[src/rtl/spi_pkg.sv]
// rtl/spi_pkg.sv - shared frame field widths for the SPI master and its request bus
// Purpose: default address/data widths of the SPI write frame.
// Ports: none (package).
package spi_pkg;
  localparam int AWIDTH = 8;
  localparam int DWIDTH = 32;
endpackage

[src/rtl/spi_master_if.sv]
// rtl/spi_master_if.sv - request/response bus between a requester and spi_master
// Purpose: groups the start/busy/done handshake, frame fields and mode select.
// Signals:
//   cfg_mode[1:0]  [1]=CPOL, [0]=CPHA, sampled when start is accepted
//   start          request strobe, accepted only while busy=0
//   write, size, addr, wdata   frame fields
//   busy, done     transaction status, done is a one-cycle end-of-frame pulse
//   rdata          captured miso data (zero unless read capture is built in)
// Modports: master = requester side, slave = spi_master side.
interface spi_master_if #(
  parameter int AWIDTH = spi_pkg::AWIDTH,
  parameter int DWIDTH = spi_pkg::DWIDTH
) ();
  logic [1:0]        cfg_mode;
  logic              start;
  logic              write;
  logic [1:0]        size;
  logic [AWIDTH-1:0] addr;
  logic [DWIDTH-1:0] wdata;
  logic              busy;
  logic              done;
  logic [DWIDTH-1:0] rdata;

  modport master (
    output cfg_mode, start, write, size, addr, wdata,
    input  busy, done, rdata
  );

  modport slave (
    input  cfg_mode, start, write, size, addr, wdata,
    output busy, done, rdata
  );
endinterface

[src/rtl/spi_master.sv]
// rtl/spi_master.sv - SPI write-frame initiator with per-request CPOL/CPHA mode
// Purpose: shifts {write, size[1:0], addr, wdata} MSB first to the SPI memory
//   slave inside one ss_n window, in any of the four SPI modes, then holds a
//   minimum deselect gap before the next request can be accepted.
// Optional feature: define SPI_MASTER_READ_EN to shift miso into a capture
//   register during the data bits and present it on rdata with done.
// Ports:
//   clk    in   system clock, all logic on posedge
//   rst_n  in   asynchronous active-low reset
//   req    bus  spi_master_if.slave: cfg_mode/start/write/size/addr/wdata in,
//               busy/done/rdata out
//   sck    out  SPI clock
//   mosi   out  SPI serial out
//   miso   in   SPI serial in (only used with SPI_MASTER_READ_EN)
//   ss_n   out  slave select, active low
module spi_master #(
  parameter int AWIDTH  = spi_pkg::AWIDTH,
  parameter int DWIDTH  = spi_pkg::DWIDTH,
  parameter int CLK_DIV = 4
) (
  input  logic        clk,
  input  logic        rst_n,
  spi_master_if.slave req,
  output logic        sck,
  output logic        mosi,
  input  logic        miso,
  output logic        ss_n
);
  localparam int NBITS = AWIDTH + 3 + DWIDTH;
  localparam int EW    = $clog2(2 * NBITS);

  typedef enum logic [2:0] {IDLE, SETUP, SHIFT, HOLD, GAP} state_e;

  state_e           state_q, state_d;
  logic [7:0]       cnt_q, cnt_d;
  logic [EW-1:0]    edge_cnt_q, edge_cnt_d;
  logic [NBITS-1:0] shreg_q, shreg_d;
  logic             cpol_q, cpol_d;
  logic             cpha_q, cpha_d;
  logic             sck_q, sck_d;
  logic             mosi_q, mosi_d;
  logic             ss_n_q, ss_n_d;
  logic             busy_q, busy_d;
  logic             done_q, done_d;

  logic             tick;
  logic             last_edge;
  logic             lead_edge;
  logic             accept;
  logic [NBITS-1:0] frame;

  assign frame     = {req.write, req.size, req.addr, req.wdata};
  assign accept    = (state_q == IDLE) && req.start && !busy_q;
  assign tick      = (state_q != IDLE) && (cnt_q == 8'(CLK_DIV - 1));
  assign last_edge = (edge_cnt_q == EW'(2 * NBITS - 1));
  // sck starts each frame at CPOL, so even toggles leave CPOL.
  assign lead_edge = ~edge_cnt_q[0];

  always_ff @(posedge clk or negedge rst_n) begin
    if (!rst_n) state_q <= IDLE;
    else        state_q <= state_d;
  end

  always_comb begin
    state_d = state_q;
    case (state_q)
      IDLE:    if (accept) state_d = SETUP;
      SETUP:   if (tick) state_d = SHIFT;
      SHIFT:   if (tick && last_edge) state_d = HOLD;
      HOLD:    if (tick) state_d = GAP;
      GAP:     if (tick) state_d = IDLE;
      default: state_d = IDLE;
    endcase
  end

  always_comb begin
    cnt_d      = '0;
    edge_cnt_d = '0;
    shreg_d    = shreg_q;
    cpol_d     = cpol_q;
    cpha_d     = cpha_q;
    sck_d      = sck_q;
    mosi_d     = mosi_q;
    ss_n_d     = ss_n_q;
    busy_d     = busy_q;
    done_d     = 1'b0;

    // Half-period counter wraps on tick and restarts on every state change.
    if (state_q != IDLE && state_d == state_q && !tick) cnt_d = cnt_q + 8'd1;
    if (state_q == SHIFT && state_d == SHIFT)
      edge_cnt_d = tick ? edge_cnt_q + EW'(1) : edge_cnt_q;

    case (state_q)
      IDLE: begin
        sck_d = req.cfg_mode[1];
        if (accept) begin
          cpol_d = req.cfg_mode[1];
          cpha_d = req.cfg_mode[0];
          ss_n_d = 1'b0;
          busy_d = 1'b1;
          if (req.cfg_mode[0]) begin
            shreg_d = frame;
          end else begin
            // CPHA=0: the first bit must already be on mosi at the first leading edge.
            mosi_d  = frame[NBITS-1];
            shreg_d = {frame[NBITS-2:0], 1'b0};
          end
        end else if (busy_q) begin
          busy_d = 1'b0;
        end
      end
      SETUP: sck_d = cpol_q;
      SHIFT: begin
        if (tick) begin
          sck_d = ~sck_q;
          if ((lead_edge && cpha_q) || (!lead_edge && !cpha_q && !last_edge)) begin
            mosi_d  = shreg_q[NBITS-1];
            shreg_d = {shreg_q[NBITS-2:0], 1'b0};
          end
        end
      end
      HOLD: begin
        sck_d = cpol_q;
        if (tick) begin
          ss_n_d = 1'b1;
          done_d = 1'b1;
        end
      end
      GAP: begin
        sck_d = cpol_q;
        if (tick) mosi_d = 1'b0;
      end
      default: ;
    endcase
  end

  always_ff @(posedge clk or negedge rst_n) begin
    if (!rst_n) begin
      cnt_q      <= '0;
      edge_cnt_q <= '0;
      shreg_q    <= '0;
      cpol_q     <= 1'b0;
      cpha_q     <= 1'b0;
      sck_q      <= 1'b0;
      mosi_q     <= 1'b0;
      ss_n_q     <= 1'b1;
      busy_q     <= 1'b0;
      done_q     <= 1'b0;
    end else begin
      cnt_q      <= cnt_d;
      edge_cnt_q <= edge_cnt_d;
      shreg_q    <= shreg_d;
      cpol_q     <= cpol_d;
      cpha_q     <= cpha_d;
      sck_q      <= sck_d;
      mosi_q     <= mosi_d;
      ss_n_q     <= ss_n_d;
      busy_q     <= busy_d;
      done_q     <= done_d;
    end
  end

  assign sck      = sck_q;
  assign mosi     = mosi_q;
  assign ss_n     = ss_n_q;
  assign req.busy = busy_q;
  assign req.done = done_q;

`ifdef SPI_MASTER_READ_EN
  logic [DWIDTH-1:0] cap_q;
  logic [DWIDTH-1:0] rdata_q;
  logic              sample;
  logic              in_data;

  // Sample edge is the leading edge for CPHA=0 and the trailing edge for CPHA=1.
  assign sample  = (state_q == SHIFT) && tick && (lead_edge ^ cpha_q);
  // Two toggles per bit: the data bits start at toggle 2*(AWIDTH+3).
  assign in_data = (edge_cnt_q >= EW'(2 * (AWIDTH + 3)));

  always_ff @(posedge clk or negedge rst_n) begin
    if (!rst_n) begin
      cap_q   <= '0;
      rdata_q <= '0;
    end else begin
      if (sample && in_data) cap_q <= {cap_q[DWIDTH-2:0], miso};
      if (state_q == HOLD && tick) rdata_q <= cap_q;
    end
  end

  assign req.rdata = rdata_q;
`else
  logic unused_miso;
  assign unused_miso = miso;
  assign req.rdata   = '0;
`endif
endmodule

[src/flat_wrapper.sv]
// flat-port wrapper written by rule: the top's interface ports become plain ports
module spi_master_flat 
#(
  parameter int AWIDTH  = spi_pkg::AWIDTH,
  parameter int DWIDTH  = spi_pkg::DWIDTH,
  parameter int CLK_DIV = 4
)
  (clk, rst_n, sck, mosi, miso, ss_n, req_cfg_mode, req_start, req_write, req_size, req_addr, req_wdata, req_busy, req_done, req_rdata);
  spi_master_if #(.AWIDTH(AWIDTH), .DWIDTH(DWIDTH)) req_i ();
  input  logic clk;
  input  logic rst_n;
  output logic sck;
  output logic mosi;
  input  logic miso;
  output logic ss_n;
  input wire logic [$bits(req_i.cfg_mode)-1:0] req_cfg_mode;
  input wire logic [$bits(req_i.start)-1:0] req_start;
  input wire logic [$bits(req_i.write)-1:0] req_write;
  input wire logic [$bits(req_i.size)-1:0] req_size;
  input wire logic [$bits(req_i.addr)-1:0] req_addr;
  input wire logic [$bits(req_i.wdata)-1:0] req_wdata;
  output wire logic [$bits(req_i.busy)-1:0] req_busy;
  output wire logic [$bits(req_i.done)-1:0] req_done;
  output wire logic [$bits(req_i.rdata)-1:0] req_rdata;
  assign req_i.cfg_mode = req_cfg_mode;
  assign req_i.start = req_start;
  assign req_i.write = req_write;
  assign req_i.size = req_size;
  assign req_i.addr = req_addr;
  assign req_i.wdata = req_wdata;
  assign req_busy = req_i.busy;
  assign req_done = req_i.done;
  assign req_rdata = req_i.rdata;
  spi_master #(.AWIDTH(AWIDTH), .DWIDTH(DWIDTH), .CLK_DIV(CLK_DIV)) u_core (.clk(clk), .rst_n(rst_n), .req(req_i), .sck(sck), .mosi(mosi), .miso(miso), .ss_n(ss_n));
endmodule
[config.mk]
export PLATFORM = ihp-sg13g2
export DESIGN_NAME = spi_master_flat
export DESIGN_NICKNAME = d
export VERILOG_FILES = /design/src/rtl/spi_pkg.sv /design/src/rtl/spi_master_if.sv /design/src/rtl/spi_master.sv /design/src/flat_wrapper.sv
export SDC_FILE = /design/constraint.sdc
export NUM_CORES = 1
export LEC_CHECK = 0
export BUFFER_PORTS_ARGS = -buffer_cell sg13g2_buf_1
export CAP_MARGIN = 20
export CORE_AREA = 20 20 126 140
export CTS_CLUSTER_SIZE = 4
export DETAILED_ROUTE_END_ITERATION = 16
export DIE_AREA = 0 0 146 160
export PLACE_DENSITY = 0.87
export SYNTH_ARGS = -nofsm -noshare
export SYNTH_HDL_FRONTEND = slang
export SYNTH_SLANG_ARGS = --single-unit
export TNS_END_PERCENT = 5
[constraint.sdc]
create_clock -name clk -period 2.73 [get_ports clk]
set_input_delay 0.1365 -clock clk [delete_from_list [all_inputs] [get_ports clk]]
set_output_delay 0.1365 -clock clk [all_outputs]
set_load 0.01 [all_outputs]
==> run summary, run 1 <==
Least-Margin Pin Slew - 0.302 ns
Drt first pass iters - 4
Final setup margin - 1.05 ns
Crit path kind - flop to flop
Vias per cell - 5.78
Failing checks - fanout limit
CP Capture Type - flop
Setup Fix Bufs, Post-CTS - 0
Crit path launch type - flop
GR peak layer - Metal2
Placed Cells - 524
DRC - 0
Port Buf Inserts - 52
Post-synth top area cell - dfrbpq_1
FF+latch count, synth - 68
Run status - finished with violations
CTS Hold Buffers Added - 0
1st-iter DRT viols - 203
Multi-input gate area in the final layout - 3290 um^2
GRT Util Overall - 0.0744
Global routing usage on Metal3 - 0.105
Worst hold path type - primary input to flop
Final Hold Viols - 0
Well Taps - 0
Antenna-violating nets left - 0
Fillers - 619
Clk Latency, worst-skew pair - 0.33 ns
Metal4 usage - 0
Non-filler cells in the finished layout - 553
Max-fanout violation count - 1
CP required - 2.95 ns
Area growth, synth to finish - 9.84%
Syn avg cell area - 16.1 um^2
Fin crit share - 0.616
Clk_skew - 0.00445 ns
Post-synthesis cell area - 7360 um^2
Unrepaired setup endpoints after global routing - false
First-pass GRT wire length - 19.9 mm
Post-synth top area share - 0.453
Core area - 12400 um^2
Reg area - 3330 um^2
Synth Flop Type - dfrbpq_1
Worst-path clk slew - 0.03 ns
Final WL - 12.4 mm
I/O pins - 86
# resized after CTS - 0
Final core occ - 0.653
Sequential area share after synthesis - 0.453
Initial antenna violation count - 0
Largest net degree at the start of global routing - 17
Max Freq - 595 MHz
Largest cells by area after synthesis - dfrbpq_1, mux2_1, o21ai_1
Metal2 GRT Util - 0.205
Clock Sinks - 68
Vias in the first global route - 3142
Final setup violation count - 0
Via count - 3198
Grt ovf - 0
CTS tree - built
Final min period - 1.68 ns
Die Span Y - 160 um
Nets - 592
Die area - 23400 um^2
Leakage - 311 nW
Max Transition Viols Final - 0
Max-cap violations - 0
Root buf cell - buf_4
Most instantiated cells after synthesis - dfrbpq_1, buf_1, o21ai_1
Worst-path fanout max - 8
Layout cell share with drive strength beyond 1 - 0.0380
Count leader, synth - dfrbpq_1
Max-slew headroom - 0.880
Setup TNS - 0 ns
Routed WL per cell - 22.4 um
Distinct cells, synth - 30
Longest Clk Path Bufs - 2
Std-Cell Rows - 31
Placer Congestion - 0.543
Dpl ws - 1.06 ns
Mapped Cells - 458
Num CTS Buffers - 17
Hold slack final - 0.0139 ns
DP HPWL - 9.82 mm
PwrDens - 267 nW/um^2
Synth Warn # - 1
Worst vdd ir - 2380 uV
Starting Density - 0.595
Critical path arrival - 1.90 ns
Ant. Diodes - 0
H-tree depth - 4
Die width - 146 um
[cell type report]
class	instances	share of cell area
sequential	68	0.412
inverter	8	0.00539
clock inverter	12	0.00808
clock buffer	17	0.0485
multi-input combinational	315	0.407
timing repair buffer	101	0.0907
tie	32	0.0287
[power breakdown]
group          switching [mW]  internal, mW  total (mW)
clock                   0.281         0.454       0.735
combinational          0.0579        0.0346      0.0925
sequential                  0          1.33        1.33
total                   0.339          1.82        2.16
[flip-flops by register name, summed over array words and instances, names as in the netlist]
name and cells:
u_core.cnt_q 8, u_core.cpha_q 1, u_core.cpol_q 1, u_core.edge_cnt_q 7
u_core.mosi 1, u_core.req.busy 1, u_core.req.done 1, u_core.sck 1
u_core.shreg_q 43, u_core.ss_n 1, u_core.state_q 3
[through the flow]
stage                     instance area [um^2]  power, mW
after global routing                      8080       2.22
after detailed placement                  7630       1.43
after CTS                                 8080       2.16
after global placement                    7630       1.43
after floorplan                           7580       1.40
final                                     8080       2.16
[cells in the final DEF, fill, tap and decap left out, drive strengths merged]
master  count
a21o        1
a21oi      51
a22oi       4
and2        2
and3        3
and4        2
buf       118
dfrbpq     68
inv        20
mux2       47
nand2      50
nand2b      6
nand3       6
nand4       5
nor2       21
nor2b      46
nor3        3
nor4        2
o21ai      54
or2         1
or4         1
tielo      32
xnor2       5
xor2        5
[worst max-delay path, cell delays in order (launching register included)]
cell	delay, ns
dfrbpq_1	0.21
nor4_2	0.17
nand4_1	0.20
o21ai_1	0.14
nand3_1	0.27
buf_1	0.20
buf_1	0.20
mux2_1	0.17
[logic make-up after synthesis]
kind of cell | Yosys count | synth area share
flops | 68 | 0.453
compound gates | 110 | 0.137
buf+inv | 74 | 0.0999
xor+xnor | 10 | 0.0197
mux | 47 | 0.116
simple gates | 148 | 0.174
other cells | 1 | 0.000986
[metal layers]
| metal | vias up | share of wire | wire length, um |
|---|---|---|---|
| Metal5 | - | 0 | 0 |
| Metal4 | 0 | 0.023 | 281 |
| Metal3 | 65 | 0.40 | 4900 |
| Metal2 | 1419 | 0.58 | 7190 |
| Metal1 | 1714 | - | - |
[worst paths after layout]
| kind | depth (start not counted) | from | end | slack (ns) |
|---|---|---|---|---|
| worst min register to register | 2 | u_core.req.busy$_DFFE_PN0P_ | u_core.req.busy$_DFFE_PN0P_ | 0.31 |
| max in group asynchronous | 4 | rst_n | u_core.shreg_q[39]$_DFFE_PN0P_ | 1.90 |
| worst min-delay path | 2 | req_cfg_mode[1] | u_core.cpol_q$_DFFE_PN0P_ | 0.01 |
| worst max register to register | 7 | u_core.cnt_q[5]$_DFF_PN0_ | u_core.shreg_q[21]$_DFFE_PN0P_ | 1.05 |
| worst max-delay path | 7 | u_core.cnt_q[5]$_DFF_PN0_ | u_core.shreg_q[21]$_DFFE_PN0P_ | 1.05 |
| min in group asynchronous | 1 | rst_n | u_core.shreg_q[8]$_DFFE_PN0P_ | 0.10 |
(Power assumes the default switching activity.)
==> run 2: changes to the inputs <==
- CORE_AREA: 20 20 126 140 -> 20 20 131 145
- DIE_AREA: 0 0 146 160 -> 0 0 151 165
- PLACE_DENSITY: 0.87 -> 0.8
- clock period: 2.73 -> 1.73 ns (I/O delays scaled with it)
==> run 2 against run 1 <==
- the flow still finishes with violations (fanout limit)
- combinational power is 59% higher
- power is 57% higher
- clock power is 56% higher
- critical endpoint is now u_core.shreg_q[7]$_DFFE_PN0P_
- critical path type unchanged
- via count is 1.3% lower
==> run summary, run 2 (same netlist as run 1, synthesis figures left out) <==
Core area - 13400 um^2 (was 12400 um^2)
Max Transition Viols Final - 0 (unchanged)
H-tree depth - 4 (unchanged)
Placed Cells - 536 (was 524)
Crit path launch type - flop (unchanged)
Setup Fix Bufs, Post-CTS - 0 (unchanged)
Fin crit share - 0.875 (was 0.616)
Starting Density - 0.551 (was 0.595)
First-pass GRT wire length - 19.5 mm (was 19.9 mm)
Nets - 605 (was 592)
Leakage - 369 nW (was 311 nW)
Die area - 24900 um^2 (was 23400 um^2)
Worst hold path type - primary input to flop (unchanged)
Largest regs - u_core.shreg_q x43, u_core.cnt_q x8, u_core.edge_cnt_q x7 (unchanged)
DP HPWL - 9.85 mm (was 9.82 mm)
I/O pins - 86 (unchanged)
Worst-path clk slew - 0.03 ns (about the same)
R2r startpoint - u_core.cnt_q[5]$_DFF_PN0_ (unchanged)
Max-cap violations - 0 (unchanged)
Max Freq - 661 MHz (was 595 MHz)
CP Capture Type - flop (unchanged)
Std-Cell Rows - 32 (was 31)
Vias per cell - 5.57 (was 5.78)
Layout cell share with drive strength beyond 1 - 0.0424 (was 0.0380)
Final WL - 12.2 mm (was 12.4 mm)
Critical path arrival - 1.72 ns (was 1.90 ns)
Clk_skew - 0.00406 ns (was 0.00445 ns)
Routed WL per cell - 21.6 um (was 22.4 um)
Wire length on Metal2 - 6.96 mm (was 7.19 mm)
WL Metal4 - 462 um (was 281 um)
Max reg flops - 43 (unchanged)
Commonest non-fill, non-tap cell in the layout - buf_1 (unchanged)
# resized after CTS - 0 (unchanged)
Least-Margin Pin Slew - 0.317 ns (was 0.302 ns)
Largest net degree at the start of global routing - 17 (unchanged)
Vias in the first global route - 3178 (was 3142)
Initial antenna violation count - 0 (unchanged)
Well Taps - 0 (unchanged)
Drt first pass iters - 4 (unchanged)
Max-slew headroom - 0.873 (was 0.880)
Most frequent cells in the layout - buf_1, dfrbpq_1, o21ai_1, a21oi_1, nand2_1 (unchanged)
Longest Clk Path Bufs - 2 (unchanged)
Area growth, synth to finish - 11.4% (was 9.84%)
Die Span Y - 165 um (was 160 um)
Setup TNS - 0 ns (unchanged)
Clk Latency, worst-skew pair - 0.33 ns (about the same)
Unrepaired setup endpoints after global routing - false (unchanged)
Total Power - 3.40 mW (was 2.16 mW)
RR Endpoint - u_core.shreg_q[7]$_DFFE_PN0P_ (was u_core.shreg_q[21]$_DFFE_PN0P_)
Final setup violation count - 0 (unchanged)
CP required - 1.94 ns (was 2.95 ns)
Hold Startpoint - req_wdata[0] (was req_cfg_mode[1])
Failing checks - fanout limit (unchanged)
CTS tree - built (unchanged)
Hold Path Sink - u_core.shreg_q[0]$_DFFE_PN0P_ (was u_core.cpol_q$_DFFE_PN0P_)
Via count - 3155 (was 3198)
Final Hold Viols - 0 (unchanged)
Ant. Diodes - 0 (unchanged)
Num CTS Buffers - 17 (unchanged)
Placer Congestion - 0.543 (about the same)
Antenna-violating nets left - 0 (unchanged)
Non-filler cells in the finished layout - 566 (was 553)
1st-iter DRT viols - 174 (was 203)
Crit path kind - flop to flop (unchanged)
R2r setup slk - 0.22 ns (was 1.05 ns)
Final min period - 1.51 ns (was 1.68 ns)
PwrDens - 414 nW/um^2 (was 267 nW/um^2)
DRC - 0 (unchanged)
Grt ovf - 0 (unchanged)
Worst vdd ir - 4250 uV (was 2380 uV)
Biggest register - u_core.shreg_q (unchanged)
Die width - 151 um (was 146 um)
Root buf cell - buf_4 (unchanged)
Run status - finished with violations (unchanged)
Worst-path fanout max - 8 (unchanged)
Max-fanout violation count - 1 (unchanged)
Clock Sinks - 68 (unchanged)
Reg2Reg Depth - 7 (unchanged)
Port Buf Inserts - 52 (unchanged)
GRT Util Overall - 0.0705 (was 0.0744)
Metal3 Routed Length - 4.82 mm (was 4.90 mm)
Hold Path Stages - 3 (was 2)
## run 2: changes by cell type in the layout (fill, tap and decap cells not counted)
| cell | delta |
|---|---|
| buf_1 | +9 |
| dlygate4sd3_1 | +1 |
| buf_2 | +2 |
| buf_4 | +1 |
## run 2: how the worst max path moves through the flow
stage | to | slack (ns) | from | depth (start not counted)
after detailed placement | u_core.shreg_q[7]$_DFFE_PN0P_ | 0.21 | u_core.cnt_q[5]$_DFF_PN0_ | 7
final | u_core.shreg_q[7]$_DFFE_PN0P_ | 0.22 | u_core.cnt_q[5]$_DFF_PN0_ | 7
after global routing | u_core.shreg_q[7]$_DFFE_PN0P_ | 0.09 | u_core.cnt_q[5]$_DFF_PN0_ | 7
after CTS | u_core.shreg_q[7]$_DFFE_PN0P_ | 0.21 | u_core.cnt_q[5]$_DFF_PN0_ | 7
after floorplan | u_core.shreg_q[42]$_DFFE_PN0P_ | 0.49 | u_core.cnt_q[5]$_DFF_PN0_ | 8
after global placement | u_core.shreg_q[3]$_DFFE_PN0P_ | 0.27 | u_core.cnt_q[5]$_DFF_PN0_ | 7
## run 2: routing by layer
| layer | share of wire | track usage | vias to the layer above |
|---|---|---|---|
| Metal3 | 0.39 | 0.101 | 72 |
| Metal4 | 0.038 | 0.00131 | 0 |
| Metal5 | 0 | 0 | - |
| Metal1 | - | - | 1750 |
| Metal2 | 0.57 | 0.189 | 1333 |
## run 2: metrics by stage
| step | cell area [um^2] | hold slack (ns) | worst slack [ns] | util |
|---|---|---|---|---|
| finish | 8200 | 0.0406 | 0.217 | 0.614 |
| global route | 8200 | 0.0186 | 0.0902 | 0.614 |
| global placement | 7720 | 0.281 | 0.269 | 0.578 |
| CTS | 8200 | 0.0248 | 0.207 | 0.614 |
| floorplan | 7580 | 0.184 | 0.492 | - |
| detailed placement | 7720 | 0.286 | 0.212 | 0.578 |
## run 2: area by class of cell
class | instances | area, um^2
clock buffers | 17 | 392
clock inverters | 12 | 65.3
fillers | 683 | 5160
inverters | 8 | 43.5
multi-input cells | 315 | 3290
flip-flops and latches | 68 | 3330
tie cells | 32 | 232
repair buffers | 114 | 847
## run 2: timing repair
action | CTS | global route
endpoints found under the hold margin | 1 | 0
setup endpoints to repair | 0 | 0
hold buffers | 1 | 0
## run 2: power by group
group	switching, mW	internal (mW)	total [mW]
clock network	0.435	0.716	1.15
registers	0	2.10	2.10
logic	0.0906	0.0566	0.147
## run 2: critical path: stages, from the launching register on
cell      delay (ns)
dfrbpq_1        0.22
nor4_2          0.18
nand4_1         0.21
o21ai_1         0.14
nand3_1         0.15
buf_4           0.14
buf_1           0.18
mux2_1          0.18
==> run 3: changes to the inputs <==
- CORE_AREA: 20 20 131 145 -> 18 18 124 148
- DIE_AREA: 0 0 151 165 -> 0 0 142 166
- PLACE_DENSITY: 0.8 -> 0.81
==> run 3 against run 2 <==
- the run still ends with fanout limit unresolved
- fmax up 3.4%
- register-to-register slack improved by 0.05 ns
- setup slack improved by 0.050 ns
- power shrank 0.11%
- combinational power is essentially flat
- hold slack worse by 0.0034 ns
- routed wire length is 1.1% lower
- clock-buffer cell count did not move
- first-iteration DRC count is 20% lower
- non-clock buffer count down 2
- critical path type unchanged
- largest cell class unchanged
==> run summary, run 3 (same netlist as run 1, synthesis figures left out) <==
Vias in the first global route - 3127 (was 3178)
Routed WL per cell - 21.5 um (was 21.6 um)
Crit path kind - flop to flop (unchanged)
Port Buf Inserts - 52 (unchanged)
Worst hold path type - primary input to flop (unchanged)
Hold slack final - 0.0372 ns (was 0.0406 ns)
Biggest register - u_core.shreg_q (unchanged)
Commonest non-fill, non-tap cell in the layout - buf_1 (unchanged)
Clock Sinks - 68 (unchanged)
Max Transition Viols Final - 0 (unchanged)
R2r startpoint - u_core.cnt_q[5]$_DFF_PN0_ (unchanged)
Highest-delay cell along the critical path - dfrbpq_1 (unchanged)
CP required - 1.95 ns (was 1.94 ns)
R2r setup slk - 0.27 ns (was 0.22 ns)
Root buf cell - buf_4 (unchanged)
Final WL - 12.1 mm (was 12.2 mm)
Grt ovf - 0 (unchanged)
Max-cap violations - 0 (unchanged)
Vias per cell - 5.78 (was 5.57)
Nets - 603 (was 605)
I/O pins - 86 (unchanged)
Die width - 142 um (was 151 um)
H-tree depth - 4 (unchanged)
Worst vdd ir - 2870 uV (was 4250 uV)
Clk Latency, worst-skew pair - 0.33 ns (about the same)
Wire length on Metal2 - 6.69 mm (was 6.96 mm)
Via count - 3262 (was 3155)
Worst-path clk slew - 0.03 ns (about the same)
Starting Density - 0.542 (was 0.551)
Levels on crit path - 7 (unchanged)
Max reg flops - 43 (unchanged)
Std-Cell Rows - 34 (was 32)
Num CTS Buffers - 17 (unchanged)
Die area - 23600 um^2 (was 24900 um^2)
Area growth, synth to finish - 11.5% (was 11.4%)
Max-slew headroom - 0.879 (was 0.873)
Fillers - 718 (was 683)
Buf+Inv Stages, Crit Path - 2 (unchanged)
Longest Clk Path Bufs - 2 (unchanged)
Max Freq - 683 MHz (was 661 MHz)
Antenna-violating nets left - 0 (unchanged)
Failing checks - fanout limit (unchanged)
1st-iter DRT viols - 139 (was 174)
Crit path from - u_core.cnt_q[5]$_DFF_PN0_ (unchanged)
Slowest stage delay, CP - 0.21 ns (was 0.22 ns)
Run status - finished with violations (unchanged)
Largest net degree at the start of global routing - 17 (unchanged)
DRC - 0 (unchanged)
Most frequent cells in the layout - buf_1, dfrbpq_1, o21ai_1, a21oi_1, nand2_1 (unchanged)
Largest regs - u_core.shreg_q x43, u_core.cnt_q x8, u_core.edge_cnt_q x7 (unchanged)
Crit path to - u_core.shreg_q[7]$_DFFE_PN0P_ (unchanged)
Design Area, Final - 8200 um^2 (about the same)
WL Metal4 - 479 um (was 462 um)
Top delay family on crit path - simple AND/OR/NAND/NOR gates (unchanged)
Die Span Y - 166 um (was 165 um)
Leakage - 381 nW (was 369 nW)
GRT Util Overall - 0.0712 (was 0.0705)
Setup TNS - 0 ns (unchanged)
Least-Margin Pin Slew - 0.304 ns (was 0.317 ns)
Dpl cell area - 7730 um^2 (was 7720 um^2)
Metal3 Routed Length - 4.95 mm (was 4.82 mm)
CP Capture Type - flop (unchanged)
Layout cell share with drive strength beyond 1 - 0.0479 (was 0.0424)
RR Endpoint - u_core.shreg_q[7]$_DFFE_PN0P_ (unchanged)
Final Hold Viols - 0 (unchanged)
Clk_skew - 0.00256 ns (was 0.00406 ns)
Reg2Reg Depth - 7 (unchanged)
Final setup violation count - 0 (unchanged)
Initial antenna violation count - 0 (unchanged)
Ant. Diodes - 0 (unchanged)
Drt first pass iters - 5 (was 4)
Max-fanout violation count - 1 (unchanged)
Final min period - 1.46 ns (was 1.51 ns)
DP HPWL - 9.61 mm (was 9.85 mm)
Placer Congestion - 0.549 (was 0.543)
Well Taps - 0 (unchanged)
First-pass GRT wire length - 19.0 mm (was 19.5 mm)
PwrDens - 414 nW/um^2 (about the same)
Setup Fix Bufs, Post-CTS - 0 (unchanged)
Critical path arrival - 1.68 ns (was 1.72 ns)
Crit path launch type - flop (unchanged)
Unrepaired setup endpoints after global routing - false (unchanged)
Crit-path cells - nor4_2 -> nand4_1 -> o21ai_1 -> nand3_1 -> buf_4 -> buf_1 -> mux2_1 (unchanged)
Worst-path fanout max - 8 (unchanged)
Fin crit share - 0.846 (was 0.875)
Total Power - 3.39 mW (was 3.40 mW)
CTS tree - built (unchanged)
Core area - 13600 um^2 (was 13400 um^2)
## run 3: stage by stage
| step | worst slack [ns] | util | instances |
|---|---|---|---|
| 4_1_cts | 0.275 | 0.605 | 564 |
| 2_1_floorplan | 0.492 | - | 489 |
| 3_3_place_gp | 0.340 | 0.570 | 534 |
| 6_report | 0.267 | 0.605 | 564 |
| 5_1_grt | 0.163 | 0.605 | 564 |
| 3_5_place_dp | 0.273 | 0.570 | 534 |
## run 3: repair_timing
| item | CTS | global route |
|---|---|---|
| endpoints found under the hold margin | 1 | 0 |
| hold buffers | 1 | 0 |
| resized for setup | 0 | 0 |
## run 3: area by class of cell
cell class                      instances  area (um^2)  area share
Sequential cell                        68         3330       0.406
Clock inverter                         12         65.3     0.00796
Multi-Input combinational cell        315         3290       0.400
Timing Repair Buffer                  112          855       0.104
Tie cell                               32          232      0.0283
Clock buffer                           17          392      0.0478
Inverter                                8         43.5     0.00531
## run 3: worst min-delay path by stage
stage	slack [ns]	to	from	depth (start not counted)
2_1_floorplan	0.18	u_core.cnt_q[0]$_DFF_PN0_	rst_n	0
3_3_place_gp	0.28	u_core.ss_n$_DFFE_PN1P_	u_core.ss_n$_DFFE_PN1P_	2
3_5_place_dp	0.29	u_core.ss_n$_DFFE_PN1P_	u_core.ss_n$_DFFE_PN1P_	2
4_1_cts	0.02	u_core.shreg_q[0]$_DFFE_PN0P_	req_wdata[0]	3
5_1_grt	0.03	u_core.shreg_q[0]$_DFFE_PN0P_	req_wdata[0]	3
6_report	0.04	u_core.shreg_q[0]$_DFFE_PN0P_	req_wdata[0]	3
## run 3: per-layer routing
layer | track usage | part of all wire | up-vias
Metal5 | 0 | 0 | -
Metal2 | 0.188 | 0.55 | 1421
Metal1 | - | - | 1744
Metal4 | 0 | 0.040 | 2
Metal3 | 0.105 | 0.41 | 95
## run 3: worst register-to-register path: cells and delay by family, from the launching register on
kind / cells / stage delay [ns]
simple gates: 3 / 0.53
buf+inv: 2 / 0.31
flops: 1 / 0.21
mux: 1 / 0.16
compound gates: 1 / 0.12
## run 3: power by group
part           total, mW  internal (mW)  switching (mW)
Clock               1.15          0.717           0.429
Sequential          2.10           2.10               0
Combinational      0.148         0.0566          0.0911
